`config.mk`:
```
export PLATFORM = asap7
export DESIGN_NAME = write_back_queue
export DESIGN_NICKNAME = d
export VERILOG_FILES = /design/src/rtl/wb_pkg.sv /design/src/rtl/load_align.sv /design/src/rtl/write_back_queue.sv
export SDC_FILE = /design/constraint.sdc
export NUM_CORES = 1
export LEC_CHECK = 0
export ABC_AREA = 1
export BUFFER_PORTS_ARGS = -buffer_cell BUFx4_ASAP7_75t_R
export CAP_MARGIN = 20
export CORE_AREA = 1 1 15.5 15.7
export CORNER = BC
export DETAILED_ROUTE_END_ITERATION = 8
export DIE_AREA = 0 0 16.5 16.7
export PLACE_DENSITY_LB_ADDON = 0.1
export SYNTH_ARGS = -nofsm -noshare
export SYNTH_HDL_FRONTEND = slang
export SYNTH_SLANG_ARGS = --single-unit
```
`constraint.sdc`:
```
# times in ps, capacitances in fF
create_clock -name clk -period 333 [get_ports clk]
set_input_delay 49.95 -clock clk [delete_from_list [all_inputs] [get_ports clk]]
set_output_delay 49.95 -clock clk [all_outputs]
set_load 2 [all_outputs]
```
`src/rtl/wb_pkg.sv`:
```
// Shared types for the write-back queue: load-type encoding and the queue entry.
// Per-entry pc/instr/is_load fields exist only when WB_TRACER_EN is defined.
package wb_pkg;

  // Entry result width; write_back_queue XLEN must match it.
  localparam int unsigned WB_XLEN = 32;

  typedef enum logic [2:0] {
    LB  = 3'b000,
    LH  = 3'b001,
    LW  = 3'b010,
    LBU = 3'b100,
    LHU = 3'b101
  } ld_type_e;

  typedef struct packed {
    logic [4:0]         rd;
    logic               we;
    logic [WB_XLEN-1:0] result;
`ifdef WB_TRACER_EN
    logic [WB_XLEN-1:0] pc;
    logic [31:0]        instr;
    logic               is_load;
`endif
  } wb_entry_t;

endpackage

```
`src/rtl/load_align.sv`:
```
// Combinational load alignment: picks the byte/halfword lane addressed by the
// byte offset, then sign- or zero-extends it according to the funct3 load type.
module load_align
  import wb_pkg::*;
#(
  parameter int unsigned XLEN = 32
) (
  input  logic [2:0]      ld_type,
  input  logic [1:0]      offset,
  input  logic [31:0]     word,
  output logic [XLEN-1:0] result
);

  logic [7:0]  lane_b;
  logic [15:0] lane_h;

  always_comb begin
    lane_b = '0;
    case (offset)
      2'd0: lane_b = word[7:0];
      2'd1: lane_b = word[15:8];
      2'd2: lane_b = word[23:16];
      2'd3: lane_b = word[31:24];
      default: lane_b = '0;
    endcase
    lane_h = offset[1] ? word[31:16] : word[15:0];

    // Undefined encodings (011, 110, 111) fall through to a full-word load.
    case (ld_type_e'(ld_type))
      LB:      result = XLEN'($signed(lane_b));
      LBU:     result = XLEN'(lane_b);
      LH:      result = XLEN'($signed(lane_h));
      LHU:     result = XLEN'(lane_h);
      default: result = XLEN'($signed(word));
    endcase
  end

endmodule

```
`src/rtl/write_back_queue.sv`:
```
// In-order write-back queue between execute/load and the register file.
// Define WB_TRACER_EN to add per-entry pc/instr storage and the trc_* retire trace.
module write_back_queue
  import wb_pkg::*;
#(
  parameter int unsigned XLEN  = 32,
  parameter int unsigned DEPTH = 4
) (
  input  logic                     clk,
  input  logic                     reset,
  input  logic                     in_valid_i,
  output logic                     in_ready_o,
  input  logic [XLEN-1:0]          ex_result_i,
  input  logic [XLEN-1:0]          load_data_i,
  input  logic [4:0]               rd_addr_i,
  input  logic                     rd_we_i,
  input  logic                     is_load_i,
  input  logic [2:0]               ld_type_i,
  output logic                     rf_we_o,
  output logic [4:0]               rf_addr_o,
  output logic [XLEN-1:0]          rf_data_o,
  input  logic                     rf_gnt_i,
  output logic [$clog2(DEPTH):0]   count_o
`ifdef WB_TRACER_EN
  ,
  input  logic [XLEN-1:0]          pc_i,
  input  logic [31:0]              instr_i,
  output logic                     trc_valid_o,
  output logic [XLEN-1:0]          trc_pc_o,
  output logic [31:0]              trc_instr_o,
  output logic [4:0]               trc_reg_addr_o,
  output logic [XLEN-1:0]          trc_reg_data_o,
  output logic                     trc_is_load_o
`endif
);

  localparam int unsigned AW = $clog2(DEPTH);
  localparam int unsigned CW = AW + 1;

  logic [AW-1:0]   wptr;
  logic [AW-1:0]   rptr;
  logic [CW-1:0]   count;
  wb_entry_t       q [DEPTH];
  wb_entry_t       head;
  wb_entry_t       push_entry;
  logic            head_valid;
  logic            head_we;
  logic            push;
  logic            pop;
  logic [XLEN-1:0] ld_result;

  load_align #(.XLEN(XLEN)) u_load_align (
    .ld_type (ld_type_i),
    .offset  (ex_result_i[1:0]),
    .word    (load_data_i[31:0]),
    .result  (ld_result)
  );

  always_comb begin
    push_entry        = '0;
    push_entry.rd     = rd_addr_i;
    push_entry.we     = rd_we_i;
    push_entry.result = is_load_i ? ld_result : ex_result_i;
`ifdef WB_TRACER_EN
    push_entry.pc      = pc_i;
    push_entry.instr   = instr_i;
    push_entry.is_load = is_load_i;
`endif
  end

  // Empty queue drives zeros so stale storage never shows on rf_addr_o/rf_data_o.
  always_comb begin
    head       = q[rptr];
    head_valid = (count != '0);
    head_we    = head_valid && head.we && (head.rd != '0);
    in_ready_o = (count < CW'(DEPTH));
    push       = in_valid_i && in_ready_o;
    pop        = head_valid && (rf_gnt_i || !head_we);
    rf_we_o    = head_we;
    rf_addr_o  = head_valid ? head.rd : '0;
    rf_data_o  = head_valid ? head.result : '0;
    count_o    = count;
  end

  always_ff @(posedge clk) begin
    if (reset) begin
      wptr  <= '0;
      rptr  <= '0;
      count <= '0;
    end else begin
      if (push) wptr <= wptr + 1'b1;
      if (pop)  rptr <= rptr + 1'b1;
      count <= count + CW'(push) - CW'(pop);
    end
  end

  always_ff @(posedge clk) begin
    if (!reset && push) q[wptr] <= push_entry;
  end

`ifdef WB_TRACER_EN
  always_ff @(posedge clk) begin
    if (reset) begin
      trc_valid_o    <= 1'b0;
      trc_pc_o       <= '0;
      trc_instr_o    <= '0;
      trc_reg_addr_o <= '0;
      trc_reg_data_o <= '0;
      trc_is_load_o  <= 1'b0;
    end else begin
      trc_valid_o <= pop;
      if (pop) begin
        trc_pc_o       <= head.pc;
        trc_instr_o    <= head.instr;
        trc_reg_addr_o <= head.rd;
        trc_reg_data_o <= head.result;
        trc_is_load_o  <= head.is_load;
      end
    end
  end
`endif

endmodule

```
==> flow_summary.yaml, run 1 <==
status:
  status: "finished, final reports clean"
synth:
  ys_warn_count: 1
  synth-simple-area-share: 0.183
  synth_top_cell_area_share: 0.385
  synth_compound_area_frac: 0.366
  synth_comb_area_leader: "compound AO/OA/AOI/OAI gates"
  syn_nets: 1023
  synth_top_area_cell: "DFFHQNx1"
  synthAdderAreaFrac: 0.00275
  synth-main-ff-cell: "DFFHQNx1"
  synth_area_sq_um: 122
  async_flop_share: 0
  synthesis.instances: 944
  synth_common_cells: "185 x AO21x1, 166 x AOI21x1, 161 x DFFHQNx1, 144 x AND2x2, 61 x BUFx2"
  syn_avg_cell_area_sq_um: 0.129
  ys_seq_area_frac: 0.385
  synth.most_common_cell: "AO21x1"
  synth_cell_type_count: 32
  ys_ff_latch: 161
  synth_area_leaders: "DFFHQNx1 38%, AOI21x1 16%, AO21x1 13%"
  synthXorXnorAreaFrac: 0
detailed_routing:
  via_count: 8896
  avgRoutedWirePerCell_um: 2.44
  vias_per_cell: 7.79
  ant_nets: 0
  drt_iter0_drc: 205
  wirelength_um: 2790
  dr.pass1.iters: 4
  drcViolationCount: 0
global_routing:
  grt_pass1_vias: 8139
  grt_first_pass_wirelength_um: 4280
  grt_max_degree: 75
  grt_use_m4: 0.0340
  grt-ovfl-total: 0
  m2_usage: 0.299
  grt_usage: 0.124
  gr-usage-m3: 0.242
  busiest_layer: "M2"
cells_and_area:
  drive_above_1_share: 0.344
  diodes: 0
  area_growth_pct: 14.3
  final.fill_count: 1108
  design_area_sq_um: 140
  post-route-util: 0.661
  nets: 1100
floorplan:
  chipWidth_um: 16.5
  core_sq_um: 211
  start_util: 0.578
  row_count: 54
  die_area_sq_um: 276
  io_pins: 120
  die_h_um: 16.7
pwr:
  p_int_mw: 2.79
  ir_drop_uv: 12000
  switchingPower_mw: 1.50
  sequentialPowerShare: 0.348
  sw_frac_of_total: 0.350
  power_density_nw_per_um2: 30800
  p_leak_nw: 87.4
  clkPwrFrac: 0.184
  power_frac_comb: 0.469
  total_power_mw: 4.29
worst_setup_path:
  max_stage_delay_ps: 51
  crit_required_ps: 283
  slowest_stage: "INVx4"
  crit_chain: "INVx4, AO21x1, NOR2x1, NOR2x1, NOR2x1, AOI21x1, BUFx4"
  cp_data_arrival_time_ps: 269
  cp_max_fo: 78
  start_kind: "flip-flop"
  cpMostUsedCell: "NOR2x1"
  crit_type: "flip-flop to output port"
  path_buf_inv: 2
  cp-end-kind: "output port"
  crit_family: "buffers and inverters"
clock_network:
  cts_buffer_depth: 2
  cts-buffers-inserted: 17
  cts.sinks: 161
  post-cts-setup-buffer-count: 0
  cts_tree: "done"
  htreeDepth: 4
  clk_latency_ps: 63
  root_buffer: "BUFx4"
  clkSlewWorstSetupHoldPaths_ps: 15
sta:
  period_needed_ps: 319
  tns_ps: 0
  slew_viol_final: 0
  fin_crit_sh: 0.957
  setup_ws_ps: 14.3
  worst_slew_pin_slew_ps: 164
  max_freq_mhz: 3140
  hold_viol: 0
  rsz0062_at_grt: "no"
  max-slew-margin-rel: 0.489
  finalSetupViolCount: 0
  fin_skew_ps: 4.66
min_path:
  hold_start: "rd_addr_i[3]"
  hold_class: "input pin to flip-flop"
place:
  io_buffers: 119
  gp_congestion: 0.575
  placed_area_sq_um: 133
  dp_slack_ps: 47.4
  hpwl_um: 1750
job:
  cap_violations: 0
## power groups by stage
| stage | sequential, mW | clock, mW | combinational [mW] |
|---|---|---|---|
| final | 1.49 | 0.788 | 2.01 |
| after global routing | 1.51 | 0.813 | 2.10 |
| after CTS | 1.49 | 0.789 | 2.02 |
| after detailed placement | 1.52 | 0 | 2.02 |
| after global placement | 1.52 | 0 | 2.00 |
| after floorplan | 1.50 | 0 | 1.63 |
## cell usage in the layout (no fill, tap or decap), types with 7 or more instances in the layout
cell,n
INVx1,28
AO21x1,185
BUFx10,16
AO221x1,9
BUFx4,120
DFFHQNx1,160
AND3x1,7
OA21x2,9
AND2x2,144
OAI21x1,29
OAI22x1,10
NAND2x1,10
OR2x2,20
NOR2x1,57
AOI21x1,166
BUFx3,8
## kinds of logic (layout without fill, tap and decap cells)
| group | count (synthesis) | in the layout |
|---|---|---|
| fa+ha+maj | 2 | 2 |
| buf+inv | 108 | 198 |
| compound gates | 423 | 423 |
| simple gates | 250 | 250 |
| flops | 161 | 161 |
## layout make-up
class / count / area (sq um) / share of cell area
inverters: 35 / 1.68 / 0.0120
well taps: 108 / 3.15 / 0.0226
clock inverters: 8 / 1.69 / 0.0121
repair buffers: 131 / 13.4 / 0.0957
flip-flops and latches: 161 / 47.0 / 0.337
clock buffers: 24 / 5.26 / 0.0377
multi-input cells: 675 / 67.4 / 0.483
## path summary, 6_finish.rpt
kind	depth (start not counted)	slack, ps	endpoint
setup / recovery	7	14	rf_we_o
hold / removal	2	6	q[0][36]
setup reg to reg	11	33	count_o[1]
hold reg to reg	1	39	flip-flop
## state kept, by name, indices dropped and copies added (netlist names), named ones only
| register | cells |
|---|---|
| q | 152 |
| rptr | 2 |
| wptr | 2 |
| count_o | 3 |
## through the flow
| step | std cells | hold WS (ps) |
|---|---|---|
| floorplan | 944 | 39.3 |
| global placement | 1110 | 40.3 |
| detailed placement | 1110 | 40.8 |
| CTS | 1143 | 4.51 |
| global route | 1142 | 2.94 |
| finish | 1142 | 5.89 |
## repair_timing
| item | 4_1_cts | 5_1_grt |
|---|---|---|
| endpoints found under the setup margin | 0 | 1 |
| hold buffers | 1 | 0 |
| hold endpoints to repair | 1 | 0 |
| resized for setup | 0 | 0 |
## metal layers
metal	vias up	routed length, um
M6	0	0
M2	4807	1050
M1	3371	-
M7	-	0
M5	0	80
M4	97	328
M3	621	1340
## worst reg2reg max path, stage by stage (launching register included)
cell and delay [ps]:
DFFHQNx2 49, INVx4 51, NOR2x1 37, NOR2x1 13, NOR2x1 11, NOR2x1 10, AOI21x1 11, AOI21x1 23
NOR2x1 19, OA21x2 24, FAx1 34, NOR2x1 11
Power figures use the tool's default switching activity.
==> run 2, diff against run 1 <==
CORE_AREA = 1 1 19.8 20   (was 1 1 15.5 15.7)
DIE_AREA = 0 0 20.8 21   (was 0 0 16.5 16.7)
==> flow_summary.yaml, run 2 (synthesized netlist as in run 1, its figures left out) <==
sta:
  period_needed_ps: 322
  max-slew-margin-rel: 0.692
  slew_viol_final: 0
  rsz0062_at_grt: "no"
  fin_skew_ps: 3.95
  max_freq_mhz: 3100
  worst_slew_pin_slew_ps: 98.6
  hold_viol: 0
  setup_ws_ps: 10.7
  tns_ps: 0
  fin_crit_sh: 0.968
  holdWs_ps: 5.55
  finalSetupViolCount: 0
global_routing:
  grt_pass1_vias: 8134
  grt_max_degree: 53
  grt-ovfl-total: 0
  grt_first_pass_wirelength_um: 4790
  grt_usage: 0.0907
clock_network:
  clk_latency_ps: 65
  cts-buffers-inserted: 17
  root_buffer: "BUFx4"
  post-cts-setup-buffer-count: 0
  cts_tree: "done"
  htreeDepth: 4
  clkSlewWorstSetupHoldPaths_ps: 13
  cts.sinks: 161
  cts_buffer_depth: 2
detailed_routing:
  drt_iter0_drc: 148
  drcViolationCount: 0
  via_count: 8921
  dr_wl_m4_um: 211
  drt-m2-wl_um: 1480
  wirelength_um: 3250
  wl_m3_um: 1470
  dr.pass1.iters: 4
  vias_per_cell: 7.57
  avgRoutedWirePerCell_um: 2.76
  ant_nets: 0
floorplan:
  chipWidth_um: 20.8
  core_sq_um: 354
  io_pins: 120
  start_util: 0.345
  die_area_sq_um: 437
  die_h_um: 21
  row_count: 70
worst_setup_path:
  slowest_stage: "DFFHQNx2"
  crit_family: "buffers and inverters"
  crit_type: "flip-flop to output port"
  start_kind: "flip-flop"
  cp_max_fo: 52
  crit_required_ps: 283
  crit_chain: "INVx4, BUFx6f, AO21x1, AO21x1, AOI21x1, BUFx4"
  cp_data_arrival_time_ps: 272
  cpMostUsedCell: "AO21x1"
  max_stage_delay_ps: 48
  cp-end-kind: "output port"
  path_buf_inv: 3
  rrSetupSlack_ps: 61
min_path:
  hold_class: "input pin to flip-flop"
cells_and_area:
  regMostFlops: "q"
  stdcell_count: 1179
  post-route-util: 0.396
  nets: 1105
  area_growth_pct: 14.9
  final_cell_mix: "185 x AO21x1, 166 x AOI21x1, 160 x DFFHQNx1"
  diodes: 0
  design_area_sq_um: 140
  drive_above_1_share: 0.347
  largest_register_ff_count: 152
  mostFrequentLayoutCell: "AO21x1"
status:
  status: "finished, final reports clean"
place:
  gp_congestion: 0.549
  placed_area_sq_um: 134
  io_buffers: 119
  place_inst: 1146
  hpwl_um: 2080
  dp_slack_ps: 58.3
pwr:
  total_power_mw: 4.27
  power_density_nw_per_um2: 30500
  ir_drop_uv: 8260
  p_leak_nw: 88.1
job:
  cap_violations: 0
run 2: changes by cell type in the layout (fill, tap and decap cells not counted), sizes merged:
cell / previous run / this run
BUF: 155 / 158
INV: 39 / 44
CKINVDC: 4 / 1
run 2: repair_timing:
| action | 4_1_cts | 5_1_grt |
|---|---|---|
| endpoints found under the hold margin | 2 | 0 |
| setup endpoints to repair | 12 | 19 |
| resized for setup | 2 | 3 |
| hold buffers | 1 | 0 |
run 2: final timing paths:
path | start | to | cells after the start
max | flip-flop | rf_data_o[26] | 6
min | rd_addr_i[1] | q[2][34] | 2
max reg2reg | flip-flop | count_o[1] | 11
min reg2reg | rptr[1] | flip-flop | 1
run 2: layout make-up:
class                           instances  area (sq um)
Inverter                               35          1.68
Multi-Input combinational cell        675          67.4
Fill cell                            1751           214
Clock inverter                         10          1.22
Clock buffer                           22          4.71
Sequential cell                       161          47.0
Timing Repair Buffer                  136          14.2
Tap cell                              140          4.08
run 2: report_power, final:
part	switching [mW]	total [mW]	internal, mW
clock	0.325	0.746	0.421
sequential	0.186	1.49	1.30
combinational	1.02	2.04	1.02
run 2: per-layer routing:
metal  part of all wire  track usage
M2                 0.46        0.228
M3                 0.45        0.169
M4                0.065       0.0234
M5                0.026       0.0227
M6                    0            0
M7                    0            0
